--- src/rtl/dbg_access_ctrl.sv ---
// Host debug/loader access sequencer: halts and drains the core, performs one
// regfile read or I/D-memory access, then returns data over a four-phase req/ack.
module dbg_access_ctrl #(
  parameter int unsigned DRAIN_CYCLES = 4
) (
  input  logic        clk,
  input  logic        reset,
  input  logic        run_en,
  input  logic        host_req,
  input  logic [1:0]  host_cmd,
  input  logic [31:0] host_addr,
  input  logic [31:0] host_wdata,
  output logic        host_ack,
  output logic [31:0] host_rdata,
  output logic        host_busy,
  output logic        core_halt,
  output logic        core_halted,
  output logic        imem_we,
  output logic [3:0]  dmem_we,
  output logic [29:0] mem_addr,
  output logic [31:0] mem_wdata,
  output logic [4:0]  reg_addr,
  input  logic [31:0] dmem_rdata,
  input  logic [31:0] reg_rdata
);

  localparam int unsigned CntW = $clog2(DRAIN_CYCLES + 1);
  localparam logic [CntW-1:0] DrainMax = CntW'(DRAIN_CYCLES);

  localparam logic [1:0] CmdRegRd  = 2'b00;
  localparam logic [1:0] CmdImemWr = 2'b01;
  localparam logic [1:0] CmdDmemWr = 2'b11;

  typedef enum logic [2:0] {StIdle, StHalt, StAccess, StWait, StResp} state_e;

  state_e          state_q;
  logic [CntW-1:0] halt_cnt_q, halt_cnt_d;
  logic            core_halt_q, core_halt_d;
  logic [1:0]      cmd_q, acc_cmd;
  logic [31:0]     addr_q, acc_addr;
  logic [31:0]     wdata_q, acc_wdata;
  logic            accept;

  assign accept = host_req && !host_ack;

  always_comb begin
    core_halt_d = core_halt_q;
    unique case (state_q)
      StIdle:  core_halt_d = accept ? 1'b1 : !run_en;
      StResp:  core_halt_d = host_req ? 1'b1 : !run_en;
      default: core_halt_d = 1'b1;
    endcase
    // Counts only cycles already spent halted; clears as soon as halt drops.
    halt_cnt_d = halt_cnt_q;
    if (!core_halt_d) begin
      halt_cnt_d = '0;
    end else if (core_halt_q && halt_cnt_q != DrainMax) begin
      halt_cnt_d = halt_cnt_q + 1'b1;
    end
  end

  // Accesses launched straight from IDLE use the live request fields.
  always_comb begin
    acc_cmd   = (state_q == StIdle) ? host_cmd   : cmd_q;
    acc_addr  = (state_q == StIdle) ? host_addr  : addr_q;
    acc_wdata = (state_q == StIdle) ? host_wdata : wdata_q;
  end

  always_ff @(posedge clk) begin
    if (!reset) begin
      state_q     <= StIdle;
      halt_cnt_q  <= '0;
      core_halt_q <= 1'b0;
      core_halted <= 1'b0;
      host_ack    <= 1'b0;
      host_busy   <= 1'b0;
      host_rdata  <= '0;
      imem_we     <= 1'b0;
      dmem_we     <= '0;
      mem_addr    <= '0;
      mem_wdata   <= '0;
      reg_addr    <= '0;
      cmd_q       <= '0;
      addr_q      <= '0;
      wdata_q     <= '0;
    end else begin
      halt_cnt_q  <= halt_cnt_d;
      core_halt_q <= core_halt_d;
      core_halted <= (halt_cnt_d == DrainMax);
      imem_we     <= 1'b0;
      dmem_we     <= '0;

      unique case (state_q)
        StIdle, StHalt: begin
          if (state_q == StIdle && accept) begin
            cmd_q      <= host_cmd;
            addr_q     <= host_addr;
            wdata_q    <= host_wdata;
            host_busy  <= 1'b1;
            host_rdata <= '0;
            state_q    <= StHalt;
          end
          if ((state_q == StIdle && accept && halt_cnt_q == DrainMax) ||
              (state_q == StHalt && halt_cnt_d == DrainMax)) begin
            state_q   <= StAccess;
            mem_addr  <= acc_addr[31:2];
            reg_addr  <= acc_addr[4:0];
            mem_wdata <= acc_cmd[0] ? acc_wdata : 32'h0;
            imem_we   <= (acc_cmd == CmdImemWr);
            dmem_we   <= (acc_cmd == CmdDmemWr) ? 4'hf : 4'h0;
          end
        end
        StAccess: begin
          if (cmd_q[0]) begin
            state_q  <= StResp;
            host_ack <= 1'b1;
          end else begin
            state_q  <= StWait;
          end
        end
        StWait: begin
          host_rdata <= (cmd_q == CmdRegRd) ? reg_rdata : dmem_rdata;
          host_ack   <= 1'b1;
          state_q    <= StResp;
        end
        StResp: begin
          if (!host_req) begin
            state_q    <= StIdle;
            host_ack   <= 1'b0;
            host_busy  <= 1'b0;
            host_rdata <= '0;
            mem_addr   <= '0;
            reg_addr   <= '0;
            mem_wdata  <= '0;
          end
        end
        default: state_q <= StIdle;
      endcase
    end
  end

  assign core_halt = core_halt_q;

endmodule
--- config.mk ---
export PLATFORM = asap7
export DESIGN_NAME = dbg_access_ctrl
export DESIGN_NICKNAME = d
export VERILOG_FILES = /design/src/rtl/dbg_access_ctrl.sv
export SDC_FILE = /design/constraint.sdc
export NUM_CORES = 1
export LEC_CHECK = 0
export BUFFER_PORTS_ARGS = -buffer_cell BUFx4_ASAP7_75t_R
export CORE_MARGIN = 1
export CORE_UTILIZATION = 40
export CORNER = TC
export CTS_BUF_LIST = BUFx4_ASAP7_75t_R BUFx8_ASAP7_75t_R
export CTS_CLUSTER_DIAMETER = 10
export DETAILED_ROUTE_END_ITERATION = 8
export PLACE_DENSITY = 0.75
export SYNTH_ARGS = -nofsm -noshare
export SYNTH_HDL_FRONTEND = slang
export SYNTH_SLANG_ARGS = --single-unit
--- constraint.sdc ---
# times in ps, capacitances in fF
create_clock -name clk -period 330 [get_ports clk]
set_clock_uncertainty 20 [all_clocks]
set_input_delay 16.5 -clock clk [delete_from_list [all_inputs] [get_ports clk]]
set_output_delay 16.5 -clock clk [all_outputs]
set_load 1 [all_outputs]
* Word-level counts from Yosys, hierarchy flattened
Index checks and enable logic that the tools add are counted.
** Cells by class
- $add $sub $neg :: 1
- Eq/ne operators :: 14
- Muxes and demuxes :: 32
- Reduce and logical (&&, ||, !) cells :: 21
** Operator list (number)
- two-way mux 32 bit :: 7
- one-hot mux 32 bit (3 select lines) :: 1
- one-hot mux 32 bit (2 select lines) :: 1
- two-way mux 30 bit :: 2
- one-hot mux 30 bit (2 select lines) :: 1
- two-way mux 3 bit :: 6
- AND reduction 3 bit :: 5
- one-hot mux 3 bit (4 select lines) :: 1
- two-way mux 5 bit :: 2
- one-hot mux 5 bit (2 select lines) :: 1
- == test 3 bit, second input constant :: 3
- inequality test 2 bit, second input constant :: 4
- == test 3 x 2 -> 1 bit, second input constant :: 2
- inequality test 3 bit, second input constant :: 2
- nonzero test 3 bit :: 2
- logical AND 1 bit :: 5
- two-way mux 1 bit :: 5
- two-way mux 4 bit :: 1
- one-hot mux 1 bit (2 select lines) :: 2
- AND reduction 2 bit :: 2
- adder 3 x 1 -> 3 bit, second input constant :: 1
- == test 3 x 1 -> 1 bit, second input constant :: 1
- zero test 3 bit :: 1
- one-hot mux 1 bit (3 select lines) :: 1
- other kinds (8) :: 9
** Word-level totals
- Flip-flop bits (word level) :: 180
- Input port bits :: 134

* Logic depth before layout (Yosys ltp)
Gate-level depths: netlist (run 1).
- Depth after elaboration :: 10
- Mapped depth :: 8
- Gate-level depth less buffers :: 5

* Worst setup path after synthesis (run 1)
No wires, ideal clock.
- Kind :: register to register
- Start :: register state_q[1]
- End :: register mem_wdata[0]
- Data arrival time :: 265.3 ps
- Required time :: 292.5 ps
- Setup slack :: 27.2 ps
- Stages on the path, launching flop included :: 8
- Buffers on the path :: 2
- Period minus slack after synthesis :: 302.8 ps
- Cell sequence :: DFFHQNx1 > BUFx6f > AND5x2 > AO31x2 > OA31x2 > BUFx3 > AND3x1 > AO21x2
** Between the ends
- Longest elaborated chain between the ends :: 8
- Elaborated cells on any way between the ends :: 20
- Classes of those cells :: eq/ne: 5; mux: 7; reduce/logical: 8
** RTL lines
- from (decl) :: line 36 : state_e state_q;
- from (signal assigned) :: line 71 : state_q <= StIdle;
- from (signal assigned) :: line 101 : state_q <= StHalt;
- from (signal assigned) :: line 105 : state_q <= StAccess;
- == test 3 bit / zero test 3 bit (equally long branches)
- one-hot mux 1 bit (2 select lines) :: line 48 : unique case (state_q)
- two-way mux 3 bit :: line 55 : if (!core_halt_d) begin
- == test 3 bit :: line 104 : (state_q == StHalt && halt_cnt_d == DrainMax)) begin
- logical AND 1 bit :: line 104
- logical OR 1 bit :: line 103 : if ((state_q == StIdle && accept && halt_cnt_q == DrainMax) ||
- inequality test 2 bit (no line)
- AND reduction 3 bit (no line)
- to (signal assigned) :: line 108 : mem_wdata <= acc_cmd[0] ? acc_wdata : 32'h0;
- to (decl) :: line 21 : output logic [31:0] mem_wdata,
Several ways; a longest one is shown, not always the timed one. The select of a mux whose other input is x is not followed.
A chain may end at the register's enable or synchronous reset.

* Final worst setup path (run 1)
- Start :: register state_q[1]
- End :: register wdata_q[18]
** Between the ends
- Longest elaborated chain between the ends :: 3
- Elaborated cells on any way between the ends :: 5
- Classes of those cells :: eq/ne: 1; reduce/logical: 4
** RTL lines
- == test 3 x 1 -> 1 bit / zero test 3 bit (equally long branches) :: line 93, 95
- OR reduction 2 bit / logical AND 1 bit (equally long branches) :: line 93, 95
- AND reduction 2 bit (no line) (*)
- to (signal assigned) :: line 98 : wdata_q <= host_wdata;
- to (decl) :: line 41 : logic [31:0] wdata_q, acc_wdata;
Every way passes the cells marked *; elsewhere a longest branch is shown, timed or not.

==> flow_summary.yaml, run 1 <==
outcome:
  status: "finished clean"
global_routing:
  grt_max_degree: 68
  grt_pass1_wl_um: 4922
  grt_pass1_vias: 10140
  grt_use_total_pct: 9.852
  grt_overflow_total: 0
clock_tree:
  cts_tree: "built"
  cts_made_buffers: 17
  htree_levels: 4
  cts_sinks: 174
  cts_buffer_depth: 2
  cts.clk_slew.worst_paths_ps: 22
  cts-root-buf: "BUFx4"
  clkLatencyLatePin_ps: 81
finish:
  area_growth_pct: 43.69
  final_nets: 1630
  antenna_cells: 0
  drive_gt1_share_pct: 59.71
timing:
  finalSetupViolCount: 0
  period_minus_slack_ps: 325.7
  timing.final.crit_share_pct: 98.70
  hold_viol_final: 0
  slew_viol_final: 0
  whs_ps: 4.710
  setup_tns_ps: 0
  worstMarginPinSlew_ps: 106.9
  fmax_mhz: 3070
  grt_setup_unrepaired: "false"
  slew_headroom_pct: 66.58
die:
  ios: 242
  design.die.area_um2: 376.9
  die_h_um: 19.41
  core-area_um2: 300.5
  start_util_pct: 40.37
  die_w_um: 19.41
  row_count: 64
yosys:
  synthArstFlopShare_pct: 0
  postSynthNetCount: 1118
  synth_seq_cells: 174
  ys_warn_count: 1
  syn_avg_cell_area_um2: 0.1233
  synth.distinct_cells: 29
  ys_seq_area_share_pct: 41.83
  synth_top_flop_cell: "DFFHQNx1"
  synthesis.area_um2: 121.3
  synth_cells: 984
detailed_routing:
  wl_m4_um: 364
  drt_pre_antenna_iters: 4
  m3RoutedLength_um: 1532
  wl_m2_um: 1180
  drtIter0Drc: 270
  drc_errors: 0
  routed_wl_um: 3182
  post_drt_wl_per_cell_um: 1.944
  via_per_inst: 6.676
  vias: 10930
  ant_nets: 0
critical_path:
  cp-endpoint: "wdata_q[18]"
  crit_fanout: 40
  path_cells: "BUFx3, AND2x4, NAND2x1, OR3x1, BUFx10, NAND2x1, OA211x2, BUFx2"
  r2r-start: "state_q[1]"
  crit_start: "state_q[1]"
  start_kind: "flop"
  cp_common_cell: "NAND2x1"
  slowest_stage: "DFFHQNx1"
  critPathRequiredTime_ps: 377
  worstSetupPathType: "reg2reg"
  end_kind: "flop"
  cp_data_arrival_time_ps: 373
  critical_path.max_stage_delay_ps: 58
  reg2reg_setup_slack_ps: 4
  r2r_cells: 8
  rr_endpoint: "wdata_q[18]"
placed_design:
  port_buffers: 241
  gp_congestion: 0.5596
  dp_hpwl_um: 1915
power_and_ir_drop:
  power.leakage_nw: 181.8
  power.ir.vdd_worst_mv: 3.325
  cellPowerDensity_nw_per_um2: 8338
min_path:
  holdCritPathClass: "in2reg"
  min_path_cells: 5
run:
  cap_violations: 0
[stage by stage]
step	setup WS, ps	power (mW)	util [%]	instances	instance area [um^2]
after floorplan	27.18	0.8533	-	984	121.3
after global placement	23.41	0.9126	48.63	1294	146.1
after detailed placement	21.98	0.9146	48.63	1294	146.1
after CTS	6.495	1.442	56.87	1593	170.9
after global routing	0.1422	1.493	58.01	1637	174.3
final	4.278	1.453	58.01	1637	174.3
[layout by cell type (no fill, tap or decap), types with 2 or more instances in the layout]
cell          netlist  final
OA21x2              6      6
BUFx4               0    243
CKINVDCx5p33        0      2
AO22x1             32     32
INVx1             141    141
OAI21x1             4      4
AND3x1             74     74
NAND2x1            40     39
OA211x2           103    103
AO21x2             30     30
NAND2x2             1      2
BUFx6f              4     10
INVx5               0      3
INVx4               0      2
OR2x2              65     65
AND4x1              2      2
AO32x1             32     32
BUFx2              78    311
OR3x1               5      5
INVx8               0      4
BUFx10              0      2
AO21x1             68     68
INVx6               0      3
BUFx3               9     19
AND2x2             73     72
NOR2x1             34     34
BUFx8               0     16
DFFHQNx1          174    174
[final cells by class]
cell class,instances,area (um^2)
flip-flops and latches,174,50.74
multi-input cells,577,57.34
repair buffers,585,51.02
clock buffers,17,2.901
clock inverters,15,2.406
inverters,141,6.167
well taps,128,3.732
fillers,1425,126.2
[critical path: cells and delay by family, from the launching register on]
| kind | cells | cell delay (ps) |
|---|---|---|
| simple gates | 4 | 100 |
| buf+inv | 3 | 84 |
| flops | 1 | 58 |
| compound gates | 1 | 29 |
[state kept, by name (all words and copies together) (netlist names), 2 cells and up]
register / flops
addr_q: 32
host_rdata: 32
mem_wdata: 32
wdata_q: 32
mem_addr: 30
halt_cnt_q: 3
state_q: 3
cmd_q: 2
reg_addr: 2
[kinds of logic after synthesis]
family / count (synthesis) / synth area share [%]
XOR/XNOR: 1 / 0.1322
buffers and inverters: 233 / 11.00
AND/OR/NAND/NOR: 298 / 21.81
AO/OA/AOI/OAI: 278 / 25.23
flip-flops: 174 / 41.83
[how the worst min path moves through the flow]
stage              startpoint             end  slack [ps]
2_1_floorplan     host_cmd[1]         imem_we          10
3_3_place_gp      host_cmd[1]         imem_we          34
3_5_place_dp      host_cmd[1]         imem_we          35
4_1_cts        dmem_rdata[18]  host_rdata[18]         -25
5_1_grt         host_addr[29]      addr_q[29]        -0.8
6_report        host_addr[18]      addr_q[18]           5
[Yosys cell counts, types with 2 or more instances]
| library cell | instances | area (um^2) |
|---|---|---|
| AND2x2 | 73 | 6.386 |
| AND3x1 | 74 | 6.474 |
| AND4x1 | 2 | 0.2041 |
| AO21x1 | 68 | 5.949 |
| AO21x2 | 30 | 3.062 |
| AO22x1 | 32 | 4.199 |
| AO32x1 | 32 | 3.732 |
| BUFx2 | 78 | 5.686 |
| BUFx3 | 9 | 0.7873 |
| BUFx6f | 4 | 0.5832 |
| DFFHQNx1 | 174 | 50.74 |
| INVx1 | 141 | 6.167 |
| NAND2x1 | 40 | 3.499 |
| NOR2x1 | 34 | 2.974 |
| OA211x2 | 103 | 12.01 |
| OA21x2 | 6 | 0.6124 |
| OAI21x1 | 4 | 0.4666 |
| OR2x2 | 65 | 5.686 |
| OR3x1 | 5 | 0.4374 |
[report_power, final]
group | total, mW | internal [mW] | switching (mW)
registers | 0.663 | 0.650 | 0.0136
clock network | 0.477 | 0.202 | 0.276
logic | 0.312 | 0.189 | 0.124
[routing by layer]
metal  part of all wire [%]  vias to the layer above  GRT usage [%]
M1                        -                     4323              -
M2                       37                     5700          22.32
M3                       48                      777          19.42
M4                       11                      129          3.730
M5                      3.3                        0          2.558
M6                        0                        0              0
M7                        0                        -              0
[what timing repair did]
item	in CTS	in global routing
resized for setup	0	7
hold endpoints to repair	172	23
hold buffers	267	44
setup endpoints to repair	0	39
setup buffers	0	0
Power figures use the tool's default switching activity.
==> run 2, diff against run 1 <==
--- a/config.mk
+++ b/config.mk
@@ -12,7 +12,8 @@
 export CTS_BUF_LIST = BUFx4_ASAP7_75t_R BUFx8_ASAP7_75t_R
 export CTS_CLUSTER_DIAMETER = 10
 export DETAILED_ROUTE_END_ITERATION = 8
-export PLACE_DENSITY = 0.75
+export MAX_ROUTING_LAYER = M5
+export PLACE_DENSITY = 0.73
 export SYNTH_ARGS = -nofsm -noshare
 export SYNTH_HDL_FRONTEND = slang
 export SYNTH_SLANG_ARGS = --single-unit
==> run 2 against run 1 <==
Final area is 0.13% higher. Sequential share of layout area hardly changed. Non-clock buffer count did not move. Critical path depth unchanged. Via count decreased by 0.46%. Power is 2.1% lower. Core utilization increased by 0.078 points. Hold slack hardly changed. Critical path type unchanged. Register-to-register slack better by 7 ps.
==> flow_summary.yaml, run 2 (same netlist as run 1, synthesis figures left out) <==
clock_tree:
  clkLatencyLatePin_ps: 81
  cts_buffer_depth: 2
  htree_levels: 4
  cts_sinks: 174
  cts.clk_slew.worst_paths_ps: 24
  cts-root-buf: "BUFx4"
  cts_tree: "built"
  cts_made_buffers: 17
timing:
  slew_viol_final: 0
  period_minus_slack_ps: 318.7
  slew_headroom_pct: 33.57
  setup_tns_ps: 0
  hold_viol_final: 0
  grt_setup_unrepaired: "false"
  timing.final.crit_share_pct: 96.58
  worstMarginPinSlew_ps: 212.6
  finalSetupViolCount: 0
  fmax_mhz: 3138
  whs_ps: 4.672
die:
  core-area_um2: 300.5
  die_h_um: 19.41
  ios: 242
  design.die.area_um2: 376.9
  die_w_um: 19.41
  start_util_pct: 40.37
  row_count: 64
global_routing:
  grt_pass1_vias: 9979
  grt_pass1_wl_um: 4810
  grt_overflow_total: 0
  grt_max_degree: 113
  grt_use_total_pct: 12.49
detailed_routing:
  drt_pre_antenna_iters: 4
  drc_errors: 0
  via_per_inst: 6.650
  vias: 10880
  post_drt_wl_per_cell_um: 1.931
  drtIter0Drc: 190
  routed_wl_um: 3159
  ant_nets: 0
critical_path:
  rr_endpoint: "wdata_q[9]"
  cp_common_cell: "NAND2x1"
  slowest_stage: "DFFHQNx1"
  path_cells: "BUFx3, AND2x2, NAND2x1, OR3x1, BUFx4, NAND2x1, OA211x2, BUFx2"
  r2r-start: "state_q[1]"
  cp_data_arrival_time_ps: 365
  cp-endpoint: "wdata_q[9]"
  r2r_cells: 8
  critical_path.max_stage_delay_ps: 57
  crit_start: "state_q[1]"
  reg2reg_setup_slack_ps: 11
  start_kind: "flop"
  crit_fanout: 27
  end_kind: "flop"
  critPathRequiredTime_ps: 377
  worstSetupPathType: "reg2reg"
power_and_ir_drop:
  power.leakage_nw: 182.0
  power.ir.vdd_worst_mv: 2.651
  power_frac_comb_pct: 22.0
  internal_power_mw: 1.032
  pwr-share-seq_pct: 46.7
  cellPowerDensity_nw_per_um2: 8154
  p_clk_share_pct: 31.3
  p_sw_share_pct: 27.45
  p_sw_uw: 390.6
finish:
  final_core_util_pct: 58.09
  final_cell_mix: "BUFx2, BUFx4, DFFHQNx1"
  area_growth_pct: 43.88
  final_nets: 1630
  fillers: 1416
  antenna_cells: 0
  instances_no_fill: 1636
  drive_gt1_share_pct: 60.08
  final_common_cell: "BUFx2"
outcome:
  status: "finished clean"
placed_design:
  dp_hpwl_um: 1914
  dpl.cell_count: 1288
  port_buffers: 241
  gp_congestion: 0.5841
min_path:
  holdCritPathClass: "in2reg"
run:
  cap_violations: 0
run 2: layout make-up:
type,count,area (um^2),share of cell area (%)
multi-input cells,577,57.52,32.95
inverters,141,6.167,3.534
clock inverters,14,2.172,1.245
well taps,128,3.732,2.139
clock buffers,17,2.901,1.662
flip-flops and latches,174,50.77,29.09
repair buffers,585,51.28,29.38
run 2: critical path, delay by kind of cell, from the launching register on:
family          cells  cell delay (ps)
simple gates        4              101
buf+inv             3               96
flops               1               57
compound gates      1               28
run 2: worst min path at each step:
stage	startpoint	endpoint	slack, ps	cells past startpoint
global placement	host_cmd[1]	imem_we	34	3
global route	host_addr[27]	addr_q[27]	0.002	5
CTS	dmem_rdata[27]	host_rdata[27]	-24	4
detailed placement	host_cmd[1]	imem_we	34	3
floorplan	host_cmd[1]	imem_we	10	2
finish	host_addr[27]	addr_q[27]	5	5
run 2: timing repair:
action                                 in CTS  in global routing
setup buffers                               0                  3
hold buffers                              267                 46
setup endpoints to repair                   0                 80
resized for setup                           0                  8
endpoints found under the hold margin     174                 21
run 2: through the flow:
stage               power, mW  setup WS, ps  cell area [um^2]
floorplan              0.8533         27.18             121.3
finish                  1.423         11.28             174.5
global placement       0.9140         23.23             145.9
global route            1.461         2.440             174.5
detailed placement     0.9152         21.56             145.9
CTS                     1.410         12.61             170.5
run 2: power by group through the flow:
stage	Clock [mW]	Sequential, mW	Combinational, mW
final	0.445	0.665	0.313
after global routing	0.469	0.665	0.326
after CTS	0.452	0.665	0.294
after detailed placement	0	0.689	0.227
after global placement	0	0.688	0.226
after floorplan	0	0.687	0.166
run 2: routing by layer:
layer | routed length [um] | up-vias | track usage [%] | share of wire [%]
M7 | 0 | - | - | 0
M4 | 322 | 119 | 3.504 | 10
M2 | 1243 | 5717 | 22.02 | 39
M3 | 1488 | 721 | 18.80 | 47
M6 | 0 | 0 | - | 0
M5 | 106 | 0 | 2.536 | 3.4
M1 | - | 4322 | - | -
==> run 3, diff against run 2 <==
--- a/config.mk
+++ b/config.mk
@@ -5,6 +5,7 @@
 export SDC_FILE = /design/constraint.sdc
 export NUM_CORES = 1
 export LEC_CHECK = 0
+export ABC_AREA = 1
 export BUFFER_PORTS_ARGS = -buffer_cell BUFx4_ASAP7_75t_R
 export CORE_MARGIN = 1
 export CORE_UTILIZATION = 40
@@ -13,7 +14,7 @@
 export CTS_CLUSTER_DIAMETER = 10
 export DETAILED_ROUTE_END_ITERATION = 8
 export MAX_ROUTING_LAYER = M5
-export PLACE_DENSITY = 0.73
+export PLACE_DENSITY = 0.72
 export SYNTH_ARGS = -nofsm -noshare
 export SYNTH_HDL_FRONTEND = slang
 export SYNTH_SLANG_ARGS = --single-unit
==> run 3 against run 2 <==
The run now ends with negative setup slack unresolved. Hold slack improved by 0.51 ps. Critical path depth increased by 3. Critical path type unchanged. Setup slack got worse by 21 ps.
==> flow_summary.yaml, run 3 <==
detailed_routing:
  drt_pre_antenna_iters: 2
  ant_nets: 0
  via_per_inst: 6.228
  top_layer: "M5"
  drtIter0Drc: 194
  routed_wl_um: 3419
  m3RoutedLength_um: 1685
  wl_m2_um: 1282
  post_drt_wl_per_cell_um: 1.887
  wl_m4_um: 333
  drc_errors: 0
  vias: 11290
global_routing:
  grt_use_total_pct: 12.15
  grt_overflow_total: 0
  grt_pass1_wl_um: 5034
  grt_pass1_vias: 10440
  grt_max_degree: 58
timing:
  hold_viol_final: 0
  setup_slack_ps: -10.04
  fmax_mhz: 2941
  slew_headroom_pct: 42.17
  timing.final.crit_share_pct: 103.0
  grt_setup_unrepaired: "true"
  slew_viol_final: 0
  finalSetupViolCount: 61
  worstMarginPinSlew_ps: 185.0
  whs_ps: 5.185
  period_minus_slack_ps: 340.0
yosys:
  postSynthNetCount: 1194
  synth_top_area_share_pct: 37.43
  synth_seq_cells: 174
  yosys-top-cells-area: "DFFHQNx1, OA21x2, NOR2x2, NOR2x1, OAI21x1"
  synthesis.area_um2: 135.6
  synthXorXnorAreaFrac_pct: 0.7099
  synth_top_flop_cell: "DFFHQNx1"
  synth_compound_area_share_pct: 27.97
  synth.distinct_cells: 27
  ys_seq_area_share_pct: 37.43
  synth_comb_area_leader: "compound AO/OA/AOI/OAI gates"
  synth_cells: 1060
  synth.most_common_cell: "OA21x2"
  ys_top_cells_by_count: "OA21x2, DFFHQNx1, INVx1"
  ys_warn_count: 1
  synth_adder_area_share_pct: 0
  yosys.area_share.simple_pct: 21.72
  synthArstFlopShare_pct: 0
  yosys.area.top_type: "DFFHQNx1"
  syn_avg_cell_area_um2: 0.1279
clock_tree:
  cts_sinks: 174
  cts_made_buffers: 17
  htree_levels: 4
  clkLatencyLatePin_ps: 82
  cts.clk_slew.worst_paths_ps: 21
  cts_tree: "built"
  cts-root-buf: "BUFx4"
  cts_buffer_depth: 2
outcome:
  status: "finished with violations"
  failed_checks: "negative setup slack"
die:
  die_h_um: 20.41
  start_util_pct: 40.81
  ios: 242
  design.die.area_um2: 416.5
  die_w_um: 20.41
  core-area_um2: 332.1
  row_count: 67
critical_path:
  crit_fanout: 11
  worstSetupPathType: "reg2reg"
  start_kind: "flop"
  critPathRequiredTime_ps: 378
  cp_data_arrival_time_ps: 388
  end_kind: "flop"
power_and_ir_drop:
  power.ir.vdd_worst_mv: 2.781
  power.leakage_nw: 209.5
  cellPowerDensity_nw_per_um2: 7542
  finalPower_mw: 1.461
run:
  cap_violations: 0
finish:
  final_cell_mix: "BUFx2, BUFx4, OA21x2"
  final_nets: 1799
  area_growth_pct: 42.89
  drive_gt1_share_pct: 63.23
  antenna_cells: 0
  final_common_cell: "BUFx2"
min_path:
  holdCritPathClass: "in2reg"
placed_design:
  dp_hpwl_um: 2072
  dp_slack_ps: -11.90
  port_buffers: 241
  gp_congestion: 0.5709
## run 3: cell types whose count changed after synthesis, sizes merged, moves of 12 or more
cell | before | now
AND2 | 73 | 39
NOR2 | 34 | 177
OA21 | 6 | 208
INV | 141 | 153
OA211 | 103 | 21
AO22 | 32 | 0
AO21 | 98 | 4
NAND2 | 41 | 61
OR2 | 65 | 0
AND3 | 74 | 5
OAI21 | 4 | 70
AOI21 | 1 | 17
## run 3: cell families (layout without fill, tap and decap cells)
logic type | count (synthesis) | in the layout
buffers and inverters | 241 | 858
and+or+nand+nor | 287 | 288
DFF | 174 | 174
AOI/OAI and AO/OA | 352 | 352
xor gates and xnor gates | 6 | 6
## run 3: worst max-delay path: stages, from the launching register on
cell and delay [ps]:
DFFHQNx2 72, BUFx3 25, XNOR2x2 34, NOR2x1 15
NOR2x1 17, NAND2x1 14, OAI21x1 15, OAI21x1 18
BUFx6f 25, BUFx10 27, NOR2x1 21, NOR2x2 12
## run 3: repair_timing
item                                   4_1_cts  5_1_grt
setup endpoints to repair                   64       98
gates resized for setup                      4       27
endpoints found under the hold margin      174       89
hold buffers                               283      103
setup buffers                                1        8
gates cloned                                 0        5
pin swaps                                    0        9
## run 3: power breakdown
part | total, mW | internal [mW] | switching [mW]
sequential | 0.669 | 0.656 | 0.0133
clock | 0.447 | 0.192 | 0.255
combinational | 0.344 | 0.190 | 0.155
total | 1.46 | 1.04 | 0.423
## run 3: cell type report
class / instances / area [um^2]
clock buffers: 17 / 2.901
clock inverters: 15 / 1.793
fillers: 1500 / 138.5
inverters: 153 / 6.751
multi-input cells: 646 / 68.82
flip-flops and latches: 174 / 50.75
well taps: 134 / 3.907
repair buffers: 673 / 58.76
## run 3: routing by layer
metal	GRT usage [%]	up-vias
M1	-	4610
M2	21.24	5912
M3	18.77	635
M4	3.152	128
M5	2.202	0
M6	-	0
M7	-	-
## run 3: worst paths after layout
check / cells past startpoint / slack (ps) / start / endpoint
setup / recovery: 11 / -10 / halt_cnt_q[0] / mem_addr[20]
hold / removal: 7 / 5 / host_wdata[13] / mem_wdata[13]
setup reg to reg: 11 / -10 / halt_cnt_q[0] / mem_addr[20]
hold reg to reg: 1 / 34 / host_busy / host_busy
## run 3: per-stage QoR
step                      area (um^2)  TNS (ps)  util [%]  cells
after floorplan                 135.6         0         -   1060
after global placement          158.2    -129.0     47.63   1380
after detailed placement        158.2    -458.9     47.63   1380
after CTS                       183.7    -4.170     55.31   1696
after global routing            193.7    -810.0     58.31   1812
final                           193.7    -275.0     58.31   1812
